[config.mk]
export PLATFORM = asap7
export DESIGN_NAME = merge2_rr_arbiter
export DESIGN_NICKNAME = d
export VERILOG_FILES = /design/src/rtl/noc_pkg.sv /design/src/rtl/rr_grant2.sv /design/src/rtl/merge2_rr_arbiter.sv
export SDC_FILE = /design/constraint.sdc
export NUM_CORES = 1
export LEC_CHECK = 0
export BUFFER_PORTS_ARGS = -buffer_cell BUFx2_ASAP7_75t_R
export CAP_MARGIN = 20
export CORE_UTILIZATION = 45
export CORNER = WC
export DETAILED_ROUTE_END_ITERATION = 6
export GPL_TIMING_DRIVEN = 0
export PLACE_DENSITY = 0.78
export REMOVE_ABC_BUFFERS = 1
export SKIP_LAST_GASP = 1
export SLEW_MARGIN = 20
export SYNTH_ARGS = -nofsm -noshare
export SYNTH_HDL_FRONTEND = slang
export SYNTH_HIERARCHICAL = 1
export SYNTH_MINIMUM_KEEP_SIZE = 0
export SYNTH_SLANG_ARGS = --single-unit
[constraint.sdc]
# times in ps, capacitances in fF
create_clock -name clk -period 962 [get_ports clk]
set_input_delay 144.3 -clock clk [delete_from_list [all_inputs] [get_ports clk]]
set_output_delay 144.3 -clock clk [all_outputs]
set_load 2 [all_outputs]
[src/rtl/noc_pkg.sv]
// ============================================================================
//  noc_pkg : shared NoC flit types and merge-stage state encoding
//  Rev 1.0
// ============================================================================
`default_nettype none

package noc_pkg;

   localparam int FLIT_W = 9;
   localparam int ADDR_W = 4;

   typedef logic [FLIT_W-1:0] flit_t;

   typedef enum logic [1:0] {
      IDLE  = 2'd0,
      BOTH  = 2'd1,
      W_OUT = 2'd2,
      W_SEL = 2'd3
   } merge_state_e;

   localparam logic SEL_IN0 = 1'b0;
   localparam logic SEL_IN1 = 1'b1;

endpackage

`default_nettype wire

[src/rtl/rr_grant2.sv]
// ============================================================================
//  rr_grant2 : two-way round-robin grant with burst limit, plus the
//              prio/burst update applied when a grant is accepted.  Rev 1.0
// ============================================================================
`default_nettype none

module rr_grant2 #(
   parameter int MAX_BURST = 4,
   parameter int BW        = 2
) (
   input  logic [1:0]    req_i,
   input  logic          prio_i,
   input  logic          last_src_i,
   input  logic          last_vld_i,
   input  logic [BW-1:0] burst_i,
   input  logic          acc_src_i,
   output logic [1:0]    gnt_o,
   output logic          prio_nxt_o,
   output logic [BW-1:0] burst_nxt_o
);
   import noc_pkg::*;

   localparam logic [BW-1:0] c_BURST_MAX = BW'(MAX_BURST - 1);
   localparam logic [BW-1:0] c_ONE       = BW'(1);

   logic w_pick;
   logic w_other_req;

   always_comb begin
      w_pick = prio_i;
      gnt_o  = 2'b00;
      case (req_i)
         2'b01:   gnt_o = 2'b01;
         2'b10:   gnt_o = 2'b10;
         2'b11: begin
            // the owner that has used up its burst yields to the other input
            if (last_vld_i && (prio_i == last_src_i) && (burst_i == c_BURST_MAX))
               w_pick = ~prio_i;
            gnt_o = (w_pick == SEL_IN1) ? 2'b10 : 2'b01;
         end
         default: gnt_o = 2'b00;
      endcase
   end

   always_comb begin
      w_other_req = (acc_src_i == SEL_IN1) ? req_i[0] : req_i[1];
      prio_nxt_o  = w_other_req ? ~acc_src_i : acc_src_i;
      burst_nxt_o = '0;
      if (last_vld_i && (acc_src_i == last_src_i))
         burst_nxt_o = (burst_i == c_BURST_MAX) ? burst_i : burst_i + c_ONE;
   end

endmodule

`default_nettype wire

[src/rtl/merge2_rr_arbiter.sv]
// ============================================================================
//  merge2_rr_arbiter : two-input round-robin flit merge with paired select
//                      token; all outputs registered.  Rev 1.0
// ============================================================================
`default_nettype none

module merge2_rr_arbiter #(
   parameter int W         = 9,
   parameter int MAX_BURST = 4
) (
   input  logic         clk,
   input  logic         rst_n,
   input  logic         in0_valid,
   output logic         in0_ready,
   input  logic [W-1:0] in0_data,
   input  logic         in1_valid,
   output logic         in1_ready,
   input  logic [W-1:0] in1_data,
   output logic         out_valid,
   input  logic         out_ready,
   output logic [W-1:0] out_data,
   output logic         sel_valid,
   input  logic         sel_ready,
   output logic         sel_data
);
   import noc_pkg::*;

   localparam int BW = (MAX_BURST > 1) ? $clog2(MAX_BURST) : 1;

   merge_state_e  state_q, state_d;
   logic [1:0]    grant_q, grant_d;
   logic [W-1:0]  out_data_q, out_data_d;
   logic          sel_data_q, sel_data_d;
   logic          out_valid_q, out_valid_d;
   logic          sel_valid_q, sel_valid_d;
   logic          prio_q, prio_d;
   logic          last_src_q, last_src_d;
   logic          last_vld_q, last_vld_d;
   logic [BW-1:0] burst_q, burst_d;

   logic [1:0]    w_gnt;
   logic          w_prio_nxt;
   logic [BW-1:0] w_burst_nxt;
   logic          w_acc0, w_acc1, w_acc;

   assign w_acc0 = (state_q == IDLE) && grant_q[0] && in0_valid;
   assign w_acc1 = (state_q == IDLE) && grant_q[1] && in1_valid;
   assign w_acc  = w_acc0 | w_acc1;

   rr_grant2 #(
      .MAX_BURST (MAX_BURST),
      .BW        (BW)
   ) u_grant (
      .req_i       ({in1_valid, in0_valid}),
      .prio_i      (prio_q),
      .last_src_i  (last_src_q),
      .last_vld_i  (last_vld_q),
      .burst_i     (burst_q),
      .acc_src_i   (w_acc1),
      .gnt_o       (w_gnt),
      .prio_nxt_o  (w_prio_nxt),
      .burst_nxt_o (w_burst_nxt)
   );

   always_comb begin
      state_d     = state_q;
      out_data_d  = out_data_q;
      sel_data_d  = sel_data_q;
      out_valid_d = out_valid_q;
      sel_valid_d = sel_valid_q;
      prio_d      = prio_q;
      last_src_d  = last_src_q;
      last_vld_d  = last_vld_q;
      burst_d     = burst_q;
      case (state_q)
         IDLE: begin
            if (w_acc) begin
               state_d     = BOTH;
               out_data_d  = w_acc1 ? in1_data : in0_data;
               sel_data_d  = w_acc1 ? SEL_IN1 : SEL_IN0;
               out_valid_d = 1'b1;
               sel_valid_d = 1'b1;
               prio_d      = w_prio_nxt;
               burst_d     = w_burst_nxt;
               last_src_d  = w_acc1;
               last_vld_d  = 1'b1;
            end
         end
         BOTH: begin
            if (out_ready && sel_ready) begin
               state_d     = IDLE;
               out_valid_d = 1'b0;
               sel_valid_d = 1'b0;
            end else if (sel_ready) begin
               state_d     = W_OUT;
               sel_valid_d = 1'b0;
            end else if (out_ready) begin
               state_d     = W_SEL;
               out_valid_d = 1'b0;
            end
         end
         W_OUT: begin
            if (out_ready) begin
               state_d     = IDLE;
               out_valid_d = 1'b0;
            end
         end
         W_SEL: begin
            if (sel_ready) begin
               state_d     = IDLE;
               sel_valid_d = 1'b0;
            end
         end
         default: state_d = IDLE;
      endcase
      // grant is registered on the cycle that enters (or stays in) IDLE, so ready
      // is high on the first IDLE cycle and a flit can move every second cycle
      grant_d = (state_d == IDLE) ? w_gnt : 2'b00;
   end

   always_ff @(posedge clk) begin
      if (!rst_n) begin
         state_q     <= IDLE;
         grant_q     <= 2'b00;
         out_data_q  <= '0;
         sel_data_q  <= 1'b0;
         out_valid_q <= 1'b0;
         sel_valid_q <= 1'b0;
         prio_q      <= SEL_IN0;
         last_src_q  <= SEL_IN0;
         last_vld_q  <= 1'b0;
         burst_q     <= '0;
      end else begin
         state_q     <= state_d;
         grant_q     <= grant_d;
         out_data_q  <= out_data_d;
         sel_data_q  <= sel_data_d;
         out_valid_q <= out_valid_d;
         sel_valid_q <= sel_valid_d;
         prio_q      <= prio_d;
         last_src_q  <= last_src_d;
         last_vld_q  <= last_vld_d;
         burst_q     <= burst_d;
      end
   end

   assign in0_ready = grant_q[0];
   assign in1_ready = grant_q[1];
   assign out_valid = out_valid_q;
   assign out_data  = out_data_q;
   assign sel_valid = sel_valid_q;
   assign sel_data  = sel_data_q;

endmodule

`default_nettype wire

==> flow_summary.json, run 1 <==
{
  "avgSynthCellArea_sq_um": 0.120,
  "synthesis.area_sq_um": 17.8,
  "r2r_cells": 8,
  "fin_worst_skew_ps": 6.50,
  "cp-end-kind": "register",
  "hold_depth": 2,
  "startpoint_type": "register",
  "placed_cells": 210,
  "irDropWorstVdd_v": 0.000663,
  "design_area_sq_um": 19.8,
  "switching_share_pct": 29.1,
  "port_buffers": 37,
  "grt_pass1_vias": 1292,
  "period_needed_ps": 529,
  "ios": 38,
  "cts_sinks": 20,
  "path_clk_slew_ps": 55,
  "seq_area_frac_synth_pct": 32.8,
  "relSlewSlack_pct": 58.0,
  "worstPathRequired_ps": 1030,
  "synthFlopType": "DFFHQNx1",
  "vias": 1304,
  "final-seq-area_sq_um": 5.83,
  "drive_above_1_share_pct": 42.9,
  "drtPass1Iterations": 3,
  "combPwrFrac_pct": 31.3,
  "ant_nets": 0,
  "final_hold_viol_count": 0,
  "tns_ps": 0,
  "startpoint": "state_q[0]",
  "hold_path_class": "register to register",
  "drc": 0,
  "postCtsSetupBuffers": 0,
  "crit_fanout": 11,
  "fin_crit_sh_pct": 55.0,
  "finish.utilization_pct": 53.7,
  "clk_latency_ps": 69,
  "area_growth_pct": 11.6,
  "start_util_pct": 48.1,
  "p_int_w": 0.0000339,
  "grt_pass1_wl_microns": 542,
  "ff2ff_setup_slack_ps": 433,
  "p_leak_nw": 238,
  "yosysWarningCount": 33,
  "synth_compound_area_share_pct": 28.3,
  "num_rows": 22,
  "gr-total-overflow": 0,
  "die_w_microns": 8.28,
  "num-nets-final": 195,
  "final_cells": 214,
  "status": "finished, final reports clean",
  "synth-adder-area-share_pct": 0,
  "worst-setup-path-type": "register to register",
  "grt_max_degree": 23,
  "cts-root-buf": "BUFx2",
  "maxCapViolCount": 0,
  "antennaDiodeCount": 0,
  "rsz0062_at_grt": "no",
  "wl_per_cell_microns": 1.54,
  "power_density_nw_per_um2": 2430,
  "cts-resized-gates": 0,
  "first_iter_violations": 17,
  "die_y_microns": 8.28,
  "place_congestion": 0.520,
  "placed_area_sq_um": 19.5,
  "r2r_end": "burst_q[0]",
  "track_usage_pct": 6.15,
  "slew_viol_final": 0,
  "cp.arrival_ps": 597,
  "tightest_slew_ps": 134,
  "coreArea_sq_um": 36.9,
  "setup_viol_count_final": 0,
  "cts_tree": "done",
  "yosys.area_share.simple_pct": 18.2,
  "rr_startpoint": "state_q[0]",
  "ys_async_sr_fraction_pct": 0,
  "cts_made_buffers": 3,
  "fmax_mhz": 1890,
  "multi_input_area_sq_um": 8.43,
  "synth_cell_types": 28,
  "synth_xor_area_share_pct": 0.903,
  "hpwl_microns": 249,
  "fill_cells": 203,
  "wl_microns": 330,
  "syn_inst": 148,
  "p_sw_w": 0.0000140,
  "synth_comb_area_leader": "compound AO/OA/AOI/OAI gates",
  "hold_end": "sel_data",
  "h-tree-depth": 1,
  "ys_seq_elements": 20,
  "hp-start": "sel_data",
  "max-clock-path-buffers": 2,
  "ctsHoldBuffers": 0,
  "vias_per_cell": 6.09,
  "die-area_sq_um": 68.6,
  "p_seq_share_pct": 48.1,
  "pwr-share-clk_pct": 20.6
}
[final cells by class]
type,count,area share (%)
Multi-Input combinational cell,81,42.5
Sequential cell,20,29.4
Timing Repair Buffer,37,13.6
Tap cell,44,6.48
Inverter,28,6.25
Clock buffer,4,1.69
[power groups by stage]
stage / logic [W] / clock network [W] / registers [W]
2_1_floorplan: 0.0000108 / 0 / 0.0000240
3_3_place_gp: 0.0000149 / 0 / 0.0000240
3_5_place_dp: 0.0000151 / 0 / 0.0000240
4_1_cts: 0.0000152 / 0.00000998 / 0.0000232
5_1_grt: 0.0000159 / 0.0000107 / 0.0000233
6_report: 0.0000151 / 0.00000992 / 0.0000232
[critical path, stage by stage, from the launching register on]
cell and delay, ps:
DFFHQNx1 130, NAND2x2 34, OR3x1 90, INVx1 54, XNOR2x2 64, AND2x2 32
OA21x2 26, OR3x1 42, OA211x2 55
[synth_stat cells, drive strengths merged, types with 3 or more instances]
cell type / n / share of area (%)
AND2: 3 / 1.8
AND4: 9 / 5.2
AND5: 3 / 2.0
AO21: 21 / 10
BUF: 19 / 13
DFFHQN: 20 / 33
INV: 28 / 7.0
NAND2: 5 / 2.8
NOR2: 4 / 2.0
OA21: 10 / 5.7
OA211: 12 / 7.9
OR3: 5 / 2.5
[registers in the layout, summed over array words and instances, names as in the netlist]
signal      flops
burst_q         2
prio_q          1
sel_data        1
last_vld_q      1
out_data        9
sel_valid       1
state_q         2
out_valid       1
grant_q         2
[per-stage QoR]
| stage | hold WS, ps | power, W | setup WS [ps] |
|---|---|---|---|
| floorplan | 99.8 | 0.0000347 | 477 |
| global placement | 105 | 0.0000389 | 389 |
| detailed placement | 106 | 0.0000391 | 380 |
| CTS | 108 | 0.0000483 | 434 |
| global route | 112 | 0.0000498 | 417 |
| finish | 108 | 0.0000482 | 433 |
[cells in the final DEF, fill, tap and decap left out, types with 2 or more instances in the layout]
cell / instances
OA211x2: 12
DFFHQNx1: 20
NAND2x1: 4
INVx1: 27
OA21x2: 10
OR3x1: 5
AND5x1: 3
AO21x1: 20
NOR2x1: 4
AND2x2: 2
BUFx2: 40
AND4x1: 9
[routing by layer]
layer  vias up  wire length [microns]  GRT usage [%]
M4          16                     40           2.50
M2         674                    133           13.5
M1         537                      -              -
M7           -                      0              0
M3          77                    140           11.5
M6           0                      0              0
M5           0                     15           2.68
[how the worst max path moves through the flow]
stage / end / cells past startpoint
5_1_grt: burst_q[0] / 8
6_report: burst_q[0] / 8
4_1_cts: burst_q[0] / 8
3_5_place_dp: burst_q[0] / 9
3_3_place_gp: burst_q[0] / 9
2_1_floorplan: burst_q[1] / 8
[cell families (layout without fill, tap and decap cells)]
family,count (synthesis),count (layout)
AOI/OAI and AO/OA,48,48
xor gates and xnor gates,1,1
buffers and inverters,47,69
DFF,20,20
and+or+nand+nor,32,32
Power figures use the tool's default switching activity.
==> inputs of run 2 (changes only) <==
--- a/config.mk
+++ b/config.mk
@@ -11,7 +11,7 @@
 export CORNER = WC
 export DETAILED_ROUTE_END_ITERATION = 6
 export GPL_TIMING_DRIVEN = 0
-export PLACE_DENSITY = 0.78
+export PLACE_DENSITY = 0.81
 export REMOVE_ABC_BUFFERS = 1
 export SKIP_LAST_GASP = 1
 export SLEW_MARGIN = 20
==> constraint.sdc (replaced) <==
# times in ps, capacitances in fF
create_clock -name clk -period 450 [get_ports clk]
set_input_delay 67.5 -clock clk [delete_from_list [all_inputs] [get_ports clk]]
set_output_delay 67.5 -clock clk [all_outputs]
set_load 2 [all_outputs]
==> flow_summary.json, run 2 (synthesis results as in run 1) <==
{
  "hpwl_microns": 250,
  "cp-end-kind": "register",
  "port_buffers": 37,
  "wl_m3_microns": 146,
  "start_util_pct": 48.1,
  "wl_m2_microns": 134,
  "p_seq_share_pct": 48.5,
  "tns_ps": 0,
  "final_cell_mix": "BUFx2 (43), INVx1 (26), AO21x1 (20)",
  "slew_viol_final": 0,
  "r2r_end": "burst_q[0]",
  "place_congestion": 0.506,
  "hold_depth": 2,
  "p_leak_nw": 243,
  "tightest_slew_ps": 133,
  "fin_crit_sh_pct": 92.8,
  "rr_startpoint": "state_q[1]",
  "setup_viol_count_final": 0,
  "fin_worst_skew_ps": 8.12,
  "cp.arrival_ps": 490,
  "grt_pass1_vias": 1294,
  "area_growth_pct": 12.8,
  "grt_pass1_wl_microns": 548,
  "path_clk_slew_ps": 59,
  "finish.utilization_pct": 54.3,
  "startpoint_type": "register",
  "cts_sinks": 20,
  "pwr-share-clk_pct": 19.3,
  "num_rows": 22,
  "fmax_mhz": 2400,
  "r2r_cells": 8,
  "status": "finished, final reports clean",
  "maxCapViolCount": 0,
  "drtPass1Iterations": 2,
  "track_usage_pct": 6.26,
  "num-nets-final": 198,
  "ios": 38,
  "relSlewSlack_pct": 58.4,
  "grt_max_degree": 23,
  "antennaDiodeCount": 0,
  "die_y_microns": 8.28,
  "hp-start": "rst_n",
  "ctsHoldBuffers": 0,
  "largest_reg_flops": 9,
  "power_density_nw_per_um2": 5070,
  "clk_latency_ps": 71,
  "cts-root-buf": "BUFx2",
  "final-seq-area_sq_um": 5.85,
  "final_cells": 217,
  "final_common_cell": "BUFx2",
  "die-area_sq_um": 68.6,
  "p_sw_w": 0.0000309,
  "vias": 1344,
  "ant_nets": 0,
  "rsz0062_at_grt": "no",
  "hold_path_class": "primary input to register",
  "ff2ff_setup_slack_ps": 33,
  "max-clock-path-buffers": 2,
  "first_iter_violations": 20,
  "cts_tree": "done",
  "fill_cells": 218,
  "die_w_microns": 8.28,
  "p_int_w": 0.0000705,
  "worst-setup-path-type": "register to register",
  "hold_end": "last_vld_q",
  "drc": 0,
  "cts_made_buffers": 3,
  "h-tree-depth": 1,
  "wl_per_cell_microns": 1.57,
  "coreArea_sq_um": 36.9,
  "multi_input_area_sq_um": 8.44,
  "gr-total-overflow": 0,
  "crit_fanout": 5,
  "vias_per_cell": 6.19,
  "final_hold_viol_count": 0,
  "worstPathRequired_ps": 522,
  "drive_above_1_share_pct": 45.7,
  "wl_m4_microns": 44,
  "combPwrFrac_pct": 32.3,
  "switching_share_pct": 30.4,
  "period_needed_ps": 417,
  "placed_cells": 210,
  "irDropWorstVdd_v": 0.00134,
  "wl_microns": 340
}
## run 2: per-stage QoR
step                instance area [sq um]  hold slack (ps)  setup WS (ps)   power, W
floorplan                            15.5             72.5          -27.6  0.0000741
global placement                     19.5              105          -57.1  0.0000828
detailed placement                   19.5              104          -62.9  0.0000834
CTS                                  20.0             46.1           33.7   0.000102
global route                         20.0             47.6           24.8   0.000105
finish                               20.0             47.1           32.6   0.000102
## run 2: metal layers
layer	GRT usage [%]	part of all wire, %	vias up
M7	0	0	-
M5	2.68	4.1	0
M3	11.3	43	87
M2	14.3	39	700
M4	2.44	13	14
M1	-	-	543
M6	0	0	0
## run 2: layout make-up
| type | instances | area share, % |
|---|---|---|
| Clock buffer | 3 | 1.09 |
| Clock inverter | 1 | 0.364 |
| Inverter | 28 | 6.26 |
| Multi-Input combinational cell | 81 | 42.1 |
| Sequential cell | 20 | 29.2 |
| Tap cell | 44 | 6.40 |
| Timing Repair Buffer | 40 | 14.6 |
## run 2: worst max-delay path by stage
stage	from	end	slack [ps]	cells past startpoint
floorplan	state_q[0]	burst_q[1]	-28	8
global placement	state_q[0]	burst_q[0]	-57	8
detailed placement	state_q[0]	burst_q[0]	-63	8
CTS	state_q[1]	burst_q[0]	34	8
global route	state_q[1]	burst_q[0]	25	8
finish	state_q[1]	burst_q[0]	33	8
## run 2: timing repair
action / in CTS / in global routing
resized for setup: 3 / 0
endpoints found under the setup margin: 3 / 0
setup buffers: 3 / 0
## run 2: power by group through the flow
stage	logic [W]	clock network, W	registers (W)
floorplan	0.0000229	0	0.0000511
global placement	0.0000315	0	0.0000513
detailed placement	0.0000320	0	0.0000513
CTS	0.0000329	0.0000198	0.0000493
global route	0.0000344	0.0000209	0.0000494
finish	0.0000328	0.0000196	0.0000493
## run 2: worst max-delay path, stage by stage (launching register included)
cell	delay [ps]
DFFHQNx1	104
NAND2x2	28
OR3x2	61
INVx2	21
XNOR2x2	55
AND2x2	31
OA21x2	27
OR3x1	41
OA211x2	53
